$ cat src/rtl/clk_duty_monitor.sv
// Measures high/low/period of an asynchronous mon_clk in core clk cycles; results publish 1 clk after the synchronized rise
// is detected (SYNC_STAGES+1 edges after the transition). No backpressure: meas_valid is a fire-and-forget pulse.
module clk_duty_monitor #(
    parameter int CNT_W       = 16,
    parameter int SYNC_STAGES = 2
) (
    input  logic             clk,
    input  logic             rst_n,
    input  logic             en,
    input  logic             mon_clk,
    output logic [CNT_W-1:0] high_cnt,
    output logic [CNT_W-1:0] low_cnt,
    output logic [CNT_W:0]   period_cnt,
    output logic             meas_valid,
    output logic             stuck,
    output logic             stuck_level
);

    typedef enum logic [1:0] {
        IDLE    = 2'd0,
        ALIGN   = 2'd1,
        MEAS_HI = 2'd2,
        MEAS_LO = 2'd3
    } state_t;

    localparam logic [CNT_W-1:0] CNT_ONE = {{(CNT_W-1){1'b0}}, 1'b1};
    // Counters stop one short of all-ones: the step that would reach it is the timeout.
    localparam logic [CNT_W-1:0] CNT_LIM = {{(CNT_W-1){1'b1}}, 1'b0};

    logic [SYNC_STAGES-1:0] sync_ff;
    logic                   sync_lvl;
    logic                   prev_lvl;
    logic                   rise;
    logic                   fall;

    state_t           state;
    logic [CNT_W-1:0] hi_ctr;
    logic [CNT_W-1:0] lo_ctr;
    logic [CNT_W-1:0] tmo_ctr;
    logic [CNT_W-1:0] hi_lat;
    logic             tmo_hit;

    always_ff @(posedge clk or negedge rst_n) begin
        if (!rst_n) begin
            sync_ff  <= '0;
            prev_lvl <= 1'b0;
        end else begin
            sync_ff  <= {sync_ff[SYNC_STAGES-2:0], mon_clk};
            prev_lvl <= sync_ff[SYNC_STAGES-1];
        end
    end

    assign sync_lvl = sync_ff[SYNC_STAGES-1];
    assign rise     = sync_lvl & ~prev_lvl;
    assign fall     = ~sync_lvl & prev_lvl;

    // An edge in the timeout cycle always takes priority, so the edge terms gate each hit.
    always_comb begin
        tmo_hit = 1'b0;
        case (state)
            ALIGN:   tmo_hit = !rise && (tmo_ctr == CNT_LIM);
            MEAS_HI: tmo_hit = !fall && (hi_ctr == CNT_LIM);
            MEAS_LO: tmo_hit = !rise && (lo_ctr == CNT_LIM);
            default: tmo_hit = 1'b0;
        endcase
    end

    always_ff @(posedge clk or negedge rst_n) begin
        if (!rst_n) begin
            state       <= IDLE;
            hi_ctr      <= '0;
            lo_ctr      <= '0;
            tmo_ctr     <= '0;
            hi_lat      <= '0;
            high_cnt    <= '0;
            low_cnt     <= '0;
            period_cnt  <= '0;
            meas_valid  <= 1'b0;
            stuck       <= 1'b0;
            stuck_level <= 1'b0;
        end else begin
            meas_valid <= 1'b0;
            if (!en) begin
                state   <= IDLE;
                hi_ctr  <= '0;
                lo_ctr  <= '0;
                tmo_ctr <= '0;
                hi_lat  <= '0;
            end else if (tmo_hit) begin
                state       <= ALIGN;
                hi_ctr      <= '0;
                lo_ctr      <= '0;
                tmo_ctr     <= '0;
                hi_lat      <= '0;
                stuck       <= 1'b1;
                stuck_level <= sync_lvl;
            end else begin
                case (state)
                    IDLE: begin
                        hi_ctr  <= '0;
                        lo_ctr  <= '0;
                        tmo_ctr <= '0;
                        hi_lat  <= '0;
                        state   <= ALIGN;
                    end
                    ALIGN: begin
                        if (rise) begin
                            hi_ctr  <= CNT_ONE;
                            tmo_ctr <= '0;
                            state   <= MEAS_HI;
                        end else begin
                            tmo_ctr <= tmo_ctr + CNT_ONE;
                        end
                    end
                    MEAS_HI: begin
                        if (fall) begin
                            hi_lat <= hi_ctr;
                            lo_ctr <= CNT_ONE;
                            state  <= MEAS_LO;
                        end else begin
                            hi_ctr <= hi_ctr + CNT_ONE;
                        end
                    end
                    MEAS_LO: begin
                        if (rise) begin
                            high_cnt   <= hi_lat;
                            low_cnt    <= lo_ctr;
                            period_cnt <= {1'b0, hi_lat} + {1'b0, lo_ctr};
                            meas_valid <= 1'b1;
                            stuck      <= 1'b0;
                            hi_ctr     <= CNT_ONE;
                            lo_ctr     <= '0;
                            state      <= MEAS_HI;
                        end else begin
                            lo_ctr <= lo_ctr + CNT_ONE;
                        end
                    end
                    default: state <= IDLE;
                endcase
            end
        end
    end

endmodule

$ cat config.mk
export PLATFORM = ihp-sg13g2
export DESIGN_NAME = clk_duty_monitor
export DESIGN_NICKNAME = d
export VERILOG_FILES = /design/src/rtl/clk_duty_monitor.sv
export SDC_FILE = /design/constraint.sdc
export NUM_CORES = 1
export LEC_CHECK = 0
export BUFFER_PORTS_ARGS = -buffer_cell sg13g2_buf_2
export CAP_MARGIN = 20
export CORE_MARGIN = 22
export CORE_UTILIZATION = 54
export DETAILED_ROUTE_END_ITERATION = 7
export PLACE_DENSITY = 0.74
export SLEW_MARGIN = 10
export SYNTH_ARGS = -nofsm -noshare
export SYNTH_HDL_FRONTEND = slang
export SYNTH_SLANG_ARGS = --single-unit
$ cat constraint.sdc
create_clock -name clk -period 1.8 [get_ports clk]
set_input_delay 0.18 -clock clk [delete_from_list [all_inputs] [get_ports clk]]
set_output_delay 0.18 -clock clk [all_outputs]
set_load 0.01 [all_outputs]
==> results_dict.tcl, run 1 <==
set metrics [dict create \
    ios 56 \
    critical_path_class "register to register" \
    grt-busiest-layer "Metal2" \
    crit_top_cell "nor4_2" \
    dp.cells 768 \
    startpoint_type "register" \
    numCtsBuffers 49 \
    violations "fanout limit" \
    p_per_area_nw_per_um2 542 \
    end_kind "register" \
    synth_cell_types 37 \
    path_clk_slew_ns 0.02 \
    ys_seq_elements 121 \
    cts_tree "done" \
    grt_pass1_wl_um 33600 \
    die_area_um2 36800 \
    r2r-end "hi_ctr[10]$_DFFE_PN0P_" \
    reg2reg_from "tmo_ctr[12]$_DFFE_PN0P_" \
    finalSetupViolations 0 \
    antenna_cells 0 \
    chipHeight_um 192 \
    port_buffers 55 \
    grt_max_degree 17 \
    use_metal4_pct 0.0857 \
    status "finished, violations left" \
    cp_data_required_time_ns 2.03 \
    grtUsageTotal_pct 7.88 \
    multi_input_area_um2 4960 \
    min_path_type "primary input to async pin" \
    min_period_over_period_pct 97.5 \
    avgViaCountPerCell 6.32 \
    rsz0062_at_grt "true" \
    cts_sinks 121 \
    drtAntennaViolNets 0 \
    worst-r2r-setup-slack_ns 0.05 \
    dr.pass1.iters 4 \
    final_cells 855 \
    crit_fanout 4 \
    critical-path-top-delay-family "simple AND/OR/NAND/NOR gates" \
    post-dp-hpwl_um 15600 \
    slowest_delay_ns 0.23 \
    max_cap_viol_count 0 \
    crit_slowest_cell "nor4_2" \
    crit_start "tmo_ctr[12]$_DFFE_PN0P_" \
    drive_gt1_share_pct 17.7 \
    nets 854 \
    grt_pass1_vias 5249 \
    holdWs_ns 0.0455 \
    seq_area_frac_synth_pct 50.3 \
    grtUsagemetal2_pct 20.7 \
    worstPathArrival_ns 1.99 \
    synth_cells 679 \
    dr_total_vias 5404 \
    yosys_warnings 1 \
    placementRows 38 \
    syn_nets 683 \
    place.gp.congestion 0.491 \
    nFillCells 996 \
    irDropWorstVdd_mv 21.3 \
    clockBufferDepth 3 \
    core_area_um2 21200 \
    initial_utilization_pct 55.7 \
    antenna_found_initial 0 \
    final.setup.tns_ns 0 \
    period_minus_slack_ns 1.75 \
    slew_headroom_pct 88.6 \
    syn_area_um2 11800 \
    max_freq_ghz 0.570 \
    power.total_w 0.00762 \
    ff_latch_area_um2 5940 \
    drv_fanout 1 \
    overflow 0 \
    area_growth_pct 19.2 \
    finalMaxSlewViolations 0 \
    worst_pin_slew_ns 0.286 \
    drt-total-wl_um 21600 \
    die_w_um 192 \
    use_metal3_pct 11.8 \
    finalHoldViolCount 0 \
    cp_num_buf_inv 2 \
    routedWlPerCell_um 25.3 \
    h-tree-depth 5 \
    rr_worst_depth 11 \
    first_iter_violations 334 \
    clk_latency_ns 0.37 \
    skew_ns 0.0180 \
    tapcell.inserted 0 \
    cts-root-buf "buf_8" \
    drt_drc_violations_left 0 \
    avgSynthCellArea_um2 17.4 \
    p_leak_nw 548 \
    path_cells "and4_1 -> nand4_1 -> nor4_2 -> buf_2 -> nor3_2 -> nor4_2 -> buf_1 -> and2_2 -> nand3_1 -> xor2_1 -> nor2_1" \
]
-- flip-flops by register name, summed over array words and instances (netlist names) --
name         count
hi_ctr          16
hi_lat          16
high_cnt        16
lo_ctr          16
low_cnt         16
meas_valid       1
period_cnt      17
prev_lvl         1
state            2
stuck            1
stuck_level      1
sync_ff          2
tmo_ctr         16
-- worst max path at each step --
stage,slack (ns),endpoint,depth (start not counted)
6_report,0.05,hi_ctr[10]$_DFFE_PN0P_,11
5_1_grt,-0.1,period_cnt[14]$_DFFE_PN0P_,12
4_1_cts,-0.01,period_cnt[14]$_DFFE_PN0P_,12
3_5_place_dp,-0.06,period_cnt[15]$_DFFE_PN0P_,11
3_3_place_gp,0.05,period_cnt[15]$_DFFE_PN0P_,11
2_1_floorplan,0.01,lo_ctr[12]$_DFFE_PN0P_,12
-- cells in the mapped netlist --
| cell type | number | area, µm² |
|---|---|---|
| a21o_1 | 12 | 152 |
| a21oi_1 | 23 | 209 |
| a221oi_1 | 5 | 72.6 |
| a22oi_1 | 21 | 228 |
| and2_1 | 10 | 90.7 |
| and3_1 | 6 | 76.2 |
| and4_1 | 4 | 58.1 |
| and4_2 | 1 | 16.3 |
| buf_1 | 33 | 240 |
| buf_16 | 3 | 136 |
| buf_2 | 1 | 9.07 |
| buf_4 | 7 | 102 |
| buf_8 | 12 | 283 |
| dfrbpq_1 | 121 | 5930 |
| inv_1 | 31 | 169 |
| mux2_1 | 27 | 490 |
| mux2_2 | 1 | 20.0 |
| nand2_1 | 61 | 443 |
| nand2_2 | 1 | 10.9 |
| nand2b_1 | 10 | 90.7 |
| nand3_1 | 30 | 272 |
| nand3b_1 | 1 | 12.7 |
| nand4_1 | 13 | 142 |
| nor2_1 | 70 | 508 |
| nor2_2 | 2 | 21.8 |
| nor2b_1 | 6 | 54.4 |
| nor3_1 | 14 | 127 |
| nor3_2 | 6 | 98.0 |
| nor4_1 | 6 | 65.3 |
| nor4_2 | 3 | 65.3 |
| o21ai_1 | 67 | 608 |
| or2_1 | 6 | 54.4 |
| or3_1 | 5 | 63.5 |
| or3_2 | 1 | 14.5 |
| or4_1 | 1 | 14.5 |
| xnor2_1 | 37 | 537 |
| xor2_1 | 21 | 305 |
-- cell usage in the layout, fill, tap and decap left out, types with 3 or more instances in the layout --
cell	count
or2_1	6
nor3_1	14
buf_2	69
nor4_1	4
dfrbpq_1	114
or3_1	5
inv_1	38
xor2_1	21
nor2_1	66
buf_8	34
o21ai_1	67
nor2_2	6
a21oi_1	23
nand2_1	61
and2_2	3
dfrbpq_2	7
nand4_1	13
a221oi_1	5
and3_1	6
nor3_2	6
buf_16	16
xnor2_1	37
buf_1	104
mux2_1	27
a22oi_1	21
nand3_1	30
nand2b_1	10
a21o_1	12
and2_1	7
nor2b_1	6
and4_1	4
nor4_2	5
-- area by class of cell --
class	instances	area share, %
timing repair buffer	176	10.2
inverter	31	1.20
multi-input combinational	471	35.3
sequential	121	42.3
clock inverter	7	0.271
clock buffer	49	10.7
-- power by group --
group          internal (W)  switching [W]  total, W
Sequential          0.00369      0.0000183   0.00371
Combinational     0.0000792       0.000153  0.000232
Clock               0.00264        0.00103   0.00367
-- cells by family (layout without fill, tap and decap cells) --
logic type | count (synthesis) | in the layout | synth area share, %
AND/OR/NAND/NOR | 257 | 257 | 19.5
buffers and inverters | 87 | 263 | 7.96
XOR/XNOR | 58 | 58 | 7.14
multiplexers | 28 | 28 | 4.33
flip-flops | 121 | 121 | 50.3
AO/OA/AOI/OAI | 128 | 128 | 10.8
-- metrics by stage --
step                      utilization [%]  setup slack, ns  instance area, µm²
after floorplan                         -           0.0114               11800
after CTS                            65.1          -0.0135               13800
after detailed placement             57.6          -0.0594               12200
after global routing                 66.4          -0.0984               14000
final                                66.4           0.0455               14000
after global placement               57.6           0.0495               12200
-- layer usage --
layer | vias up | share of wire, % | routed length [µm]
Metal3 | 167 | 41 | 8850
Metal5 | - | 0.17 | 37
Metal1 | 2762 | - | -
Metal4 | 7 | 4.2 | 898
Metal2 | 2468 | 55 | 11900
-- timing repair --
action / in CTS / in global routing
hold buffers: 1 / 0
hold endpoints to repair: 1 / 0
gates resized for setup: 0 / 21
setup buffers: 4 / 26
pin swaps: 3 / 31
setup endpoints to repair: 7 / 45
Power figures use the tool's default switching activity.
==> run 2: changes to the inputs <==
--- a/config.mk
+++ b/config.mk
@@ -10,7 +10,7 @@
 export CORE_MARGIN = 22
 export CORE_UTILIZATION = 54
 export DETAILED_ROUTE_END_ITERATION = 7
-export PLACE_DENSITY = 0.74
+export PLACE_DENSITY_LB_ADDON = 0.25
 export SLEW_MARGIN = 10
 export SYNTH_ARGS = -nofsm -noshare
 export SYNTH_HDL_FRONTEND = slang
==> constraint.sdc (replaced) <==
create_clock -name clk -period 1.8 [get_ports clk]
set_input_delay 0.18 -clock clk [delete_from_list [all_inputs] [get_ports clk]]
set_output_delay 0.18 -clock clk [all_outputs]
set_load 0.1 [all_outputs]
==> run 2 against run 1 <==
Net effect: the flow still finishes with violations (fanout limit); sequential cell count unchanged; die area unchanged; routed wire length decreased by 0.73%; combinational power increased by 28%; first-iteration DRC count increased by 1.2%; clock power about the same; non-clock buffer count decreased by 2; global-route usage about the same; sequential share of layout area decreased by 0.12 points; critical path depth unchanged; count of clock-buffer cells in the layout unchanged; highest routed layer is now Metal4.
==> results_dict.tcl, run 2 (same netlist as run 1, synthesis figures left out) <==
set metrics [dict create \
    startpoint_type "register" \
    area_growth_pct 19.3 \
    mostFrequentLayoutCell "dfrbpq_1" \
    p_per_area_nw_per_um2 547 \
    dr.pass1.iters 5 \
    chipHeight_um 192 \
    overflow 0 \
    drive_gt1_share_pct 17.0 \
    numCtsBuffers 49 \
    min_path_type "primary input to register" \
    violations "fanout limit" \
    slew_headroom_pct 81.0 \
    critical_path_class "register to register" \
    antenna_cells 0 \
    placed_area_um2 12300 \
    period_minus_slack_ns 1.75 \
    die_w_um 192 \
    nets 852 \
    setup_slack_ns 0.0484 \
    clk_latency_ns 0.37 \
    ios 56 \
    max_cap_viol_count 0 \
    p_leak_nw 551 \
    regMostFlops "period_cnt" \
    cts_tree "done" \
    path_clk_slew_ns 0.03 \
    cts_sinks 121 \
    skew_ns 0.00745 \
    design_area_um2 14100 \
    irDropWorstVdd_mv 16.5 \
    place.gp.congestion 0.495 \
    grt_pass1_wl_um 33700 \
    crit_fanout 4 \
    end_kind "register" \
    grt_pass1_vias 5242 \
    grtUsageTotal_pct 7.84 \
    port_buffers 55 \
    clockBufferDepth 3 \
    core_area_um2 21200 \
    antenna_found_initial 0 \
    h-tree-depth 5 \
    drt_drc_violations_left 0 \
    post-dp-hpwl_um 15700 \
    final.setup.tns_ns 0 \
    tapcell.inserted 0 \
    grt_max_degree 17 \
    first_iter_violations 338 \
    routedWlPerCell_um 25.2 \
    status "finished, violations left" \
    mostFrequentLayoutCells "dfrbpq_1 (121), buf_1 (100), buf_2 (69), nor2_1 (68), o21ai_1 (67)" \
    largest_reg_flops 17 \
    finalMaxSlewViolations 0 \
    cts-root-buf "buf_8" \
    min_period_over_period_pct 97.3 \
    avgViaCountPerCell 6.30 \
    worst_pin_slew_ns 0.477 \
    finalSetupViolations 0 \
    drtAntennaViolNets 0 \
    worstPathArrival_ns 1.99 \
    max_freq_ghz 0.571 \
    placementRows 38 \
    drv_fanout 1 \
    cp_data_required_time_ns 2.04 \
    dp_worst_setup_slack_ns 0.0174 \
    dr_total_vias 5373 \
    drt-total-wl_um 21500 \
    finalHoldViolCount 0 \
    rsz0062_at_grt "true" \
    die_area_um2 36800 \
    initial_utilization_pct 55.7 \
]
==> run 2: stage by stage <==
step                power [W]  utilization (%)  instances  hold WS [ns]
finish                0.00769             66.4        853        0.0359
global route          0.00788             66.4        853        0.0206
CTS                   0.00770             65.3        833        0.0209
detailed placement    0.00402             57.9        776         0.186
global placement      0.00401             57.9        776         0.185
floorplan             0.00393                -        679         0.184
==> run 2: worst paths after layout <==
| kind | start | end | slack (ns) | cells after the start |
|---|---|---|---|---|
| hold reg to reg | sync_ff[0]$_DFF_PN0_ | sync_ff[1]$_DFF_PN0_ | 0.20 | 0 |
| max in group asynchronous | rst_n | period_cnt[12]$_DFFE_PN0P_ | 1.23 | 3 |
| setup reg to reg | lo_ctr[11]$_DFFE_PN0P_ | hi_ctr[7]$_DFFE_PN0P_ | 0.05 | 11 |
| setup / recovery | lo_ctr[11]$_DFFE_PN0P_ | hi_ctr[7]$_DFFE_PN0P_ | 0.05 | 11 |
| min in group asynchronous | rst_n | lo_ctr[13]$_DFFE_PN0P_ | 0.18 | 2 |
| hold / removal | en | state[0]$_DFFE_PN0P_ | 0.04 | 3 |
==> run 2: routing by layer <==
metal | track usage [%] | wire (µm) | share of wire [%]
Metal5 | 0 | 0 | 0
Metal4 | 0 | 737 | 3.4
Metal3 | 11.5 | 8920 | 42
Metal2 | 20.9 | 11800 | 55
==> run 2: critical path, stage by stage, from the launching register on <==
cell      delay [ns]
dfrbpq_1        0.18
and4_2          0.21
nand3_1         0.15
nor4_2          0.18
buf_2           0.13
nor3_2          0.04
nor4_2          0.19
buf_2           0.14
buf_8           0.08
nand4_1         0.12
xor2_1          0.14
nor2_1          0.07
==> run 2: power breakdown <==
part,switching [W],total [W],internal [W]
logic,0.000212,0.000296,0.0000832
clock network,0.00104,0.00368,0.00264
registers,0.0000168,0.00371,0.00369
total,0.00127,0.00769,0.00641
==> run 2: final cells by class <==
cell class | instances | area (µm²)
clock buffers | 49 | 1500
clock inverters | 7 | 38.1
fillers | 980 | 7110
inverters | 31 | 169
multi-input cells | 471 | 4960
flip-flops and latches | 121 | 5930
repair buffers | 174 | 1460
==> run 2: what timing repair did <==
action                                  CTS  global route
gates resized for setup                   0            20
setup buffers                             0            20
hold buffers                              1             0
endpoints found under the setup margin    0            46
endpoints found under the hold margin     1             0
==> run 3: changes to the inputs <==
--- a/config.mk
+++ b/config.mk
@@ -5,10 +5,11 @@
 export SDC_FILE = /design/constraint.sdc
 export NUM_CORES = 1
 export LEC_CHECK = 0
+export ABC_AREA = 1
 export BUFFER_PORTS_ARGS = -buffer_cell sg13g2_buf_2
 export CAP_MARGIN = 20
 export CORE_MARGIN = 22
-export CORE_UTILIZATION = 54
+export CORE_UTILIZATION = 64
 export DETAILED_ROUTE_END_ITERATION = 7
 export PLACE_DENSITY_LB_ADDON = 0.25
 export SLEW_MARGIN = 10
==> constraint.sdc (replaced) <==
create_clock -name clk -period 2.08 [get_ports clk]
set_input_delay 0.208 -clock clk [delete_from_list [all_inputs] [get_ports clk]]
set_output_delay 0.208 -clock clk [all_outputs]
set_load 0.1 [all_outputs]
==> run 3 against run 2 <==
Net effect: the flow still finishes with violations (fanout limit); sequential share of layout area is 4.7 points higher; die area is 17% lower; count of clock-buffer cells in the layout stayed put; synthesized area is 7.8% lower; final cell count is 1.2% lower; routed wire length is 5.3% lower; largest power group unchanged; largest cell class unchanged.
==> results_dict.tcl, run 3 <==
set metrics [dict create \
    max_cap_viol_count 0 \
    mostFrequentLayoutCell "dfrbpq_1" \
    wl_metal2_um 11100 \
    p_leak_nw 331 \
    syn_area_um2 10900 \
    period_minus_slack_ns 2.01 \
    metal4_length_um 833 \
    die_area_um2 30400 \
    critical_path_class "register to register" \
    drt_drc_violations_left 0 \
    overflow 0 \
    cts_sinks 121 \
    path_clk_slew_ns 0.03 \
    drv_fanout 1 \
    grtUsageTotal_pct 9.00 \
    status "finished, violations left" \
    worstPathArrival_ns 2.29 \
    grt_max_degree 17 \
    cp_num_buf_inv 2 \
    tapcell.inserted 0 \
    first_iter_violations 328 \
    post-dp-hpwl_um 14900 \
    r2r-end "lo_ctr[5]$_DFFE_PN0P_" \
    synthTopCellsByCount "dfrbpq_1 (121), nand2_1 (110), nor2_1 (79)" \
    port_buffers 55 \
    initial_utilization_pct 65.0 \
    cts_tree "done" \
    post-route-util_pct 75.7 \
    metal3WireLength_um 8380 \
    post-synth-top-count-cell "dfrbpq_1" \
    avgViaCountPerCell 6.26 \
    rr_worst_depth 16 \
    syn_nets 685 \
    regMostFlops "period_cnt" \
    final_cells 843 \
    synth_cells 681 \
    drive_gt1_share_pct 19.7 \
    numCtsBuffers 49 \
    finalSetupViolations 0 \
    ios 56 \
    avgSynthCellArea_um2 16.0 \
    synth-main-ff-cell "dfrbpq_1" \
    synth_top_area_share_pct 54.5 \
    seq_area_frac_synth_pct 54.5 \
    core_area_um2 16700 \
    area_growth_pct 16.4 \
    path_cells "nand2_2 -> nand3_1 -> nor4_2 -> nand4_1 -> o21ai_1 -> a21oi_2 -> nand3_1 -> buf_8 -> inv_8 -> nand2_2 -> nor2_2 -> a21oi_2 -> nand2_2 -> nor3_2 -> nor2_1 -> nor3_2" \
    synth_top_area_cell "dfrbpq_1" \
    p_per_area_nw_per_um2 608 \
    place.gp.congestion 0.525 \
    p_sw_share_pct 32.2 \
    die_w_um 174 \
    internal_power_w 0.00521 \
    crit_slowest_cell "nand4_1" \
    yosys_warnings 1 \
    synth_area_leaders "dfrbpq_1 (55%), nand2_1 (7.3%), nor2_1 (5.3%), a21oi_1 (4.8%), o21ai_1 (4.2%)" \
    power_frac_clock_pct 23.8 \
    dp.cells 767 \
    min_period_over_period_pct 96.4 \
    p_seq_share_pct 49.9 \
    largest_reg_flops 17 \
    crit_top_cell "nand2_2" \
    holdWs_ns 0.0262 \
    combPwrFrac_pct 26.3 \
    grt_pass1_wl_um 32600 \
    nFillCells 721 \
    startpoint_type "register" \
    grt_pass1_vias 5116 \
    h-tree-depth 5 \
    cp_data_required_time_ns 2.37 \
    worst-r2r-setup-slack_ns 0.07 \
    cts-root-buf "buf_4" \
    worst_pin_slew_ns 0.435 \
    reg2reg_from "state[0]$_DFFE_PN0P_" \
    placementRows 34 \
    crit_fanout 8 \
    antenna_cells 0 \
    synth_cell_types 35 \
    skew_ns 0.00691 \
    end_kind "register" \
    power.total_w 0.00769 \
    max_freq_ghz 0.499 \
    ys_seq_elements 121 \
    slowest_delay_ns 0.24 \
    drtAntennaViolNets 0 \
    clk_latency_ns 0.42 \
    finalMaxSlewViolations 0 \
    chipHeight_um 174 \
    clockBufferDepth 3 \
    slew_headroom_pct 82.6 \
    routedWlPerCell_um 24.1 \
    p_switching_w 0.00248 \
    drt-total-wl_um 20400 \
    finalHoldViolCount 0 \
    critical-path-top-delay-family "simple AND/OR/NAND/NOR gates" \
    dr_total_vias 5274 \
    irDropWorstVdd_mv 4.90 \
    nets 842 \
    antenna_found_initial 0 \
    dr.pass1.iters 4 \
    mostFrequentLayoutCells "dfrbpq_1 (119), nand2_1 (108), inv_1 (85), nor2_1 (79), buf_2 (65)" \
    min_path_type "primary input to async pin" \
    highest_layer "Metal4" \
    violations "fanout limit" \
]
[run 3: cell count changes after synthesis, moves of 16 or more]
cell,previous run,this run
xnor2_1,37,17
a22oi_1,21,1
buf_1,33,11
o21ai_1,67,50
inv_1,31,78
mux2_1,27,9
nand2_1,61,110
xor2_1,21,5
a21oi_1,23,57
[run 3: what timing repair did]
action,4_1_cts,5_1_grt
hold endpoints to repair,1,0
setup buffers,0,19
hold buffers,1,0
endpoints found under the setup margin,0,37
gates resized for setup,0,6
[run 3: how the worst max path moves through the flow]
stage | startpoint | endpoint | slack, ns | cells after the start
detailed placement | state[0]$_DFFE_PN0P_ | hi_ctr[12]$_DFFE_PN0P_ | 0.06 | 14
finish | state[0]$_DFFE_PN0P_ | lo_ctr[5]$_DFFE_PN0P_ | 0.07 | 16
floorplan | state[1]$_DFFE_PN0P_ | tmo_ctr[13]$_DFFE_PN0P_ | 0.56 | 15
CTS | state[0]$_DFFE_PN0P_ | hi_ctr[12]$_DFFE_PN0P_ | 0.04 | 14
global route | lo_ctr[0]$_DFFE_PN0P_ | period_cnt[15]$_DFFE_PN0P_ | -0.06 | 19
global placement | state[0]$_DFFE_PN0P_ | hi_ctr[11]$_DFFE_PN0P_ | 0.10 | 15
[run 3: final cells by class]
class	instances	area [µm²]	area share, %
Clock buffer	49	856	6.77
Clock inverter	7	38.1	0.301
Timing Repair Buffer	124	1040	8.25
Multi-Input combinational cell	457	4290	33.9
Inverter	85	490	3.87
Sequential cell	121	5930	46.9
[run 3: power groups by stage]
stage	logic, W	registers [W]	clock network (W)
finish	0.00202	0.00384	0.00183
global route	0.00211	0.00388	0.00195
CTS	0.00201	0.00384	0.00184
detailed placement	0.00200	0.00387	0
global placement	0.00199	0.00386	0
floorplan	0.000289	0.00513	0
[run 3: layer usage]
| layer | vias up | global-route usage [%] |
|---|---|---|
| Metal1 | 2632 | - |
| Metal2 | 2458 | 23.9 |
| Metal3 | 184 | 13.3 |
| Metal4 | 0 | 0.0895 |
| Metal5 | - | 0 |
[run 3: stage by stage]
stage | setup slack [ns] | area (µm²) | setup TNS (ns)
2_1_floorplan | 0.560 | 10900 | 0
3_3_place_gp | 0.102 | 11600 | 0
3_5_place_dp | 0.0611 | 11600 | 0
4_1_cts | 0.0365 | 12500 | 0
5_1_grt | -0.0565 | 12700 | -0.108
6_report | 0.0746 | 12700 | 0
[run 3: logic make-up after synthesis]
logic type,count (synthesis),synth area share (%)
simple gates,309,24.8
buf+inv,103,6.06
flops,121,54.5
compound gates,117,10.2
mux,9,1.50
xor+xnor,22,2.94
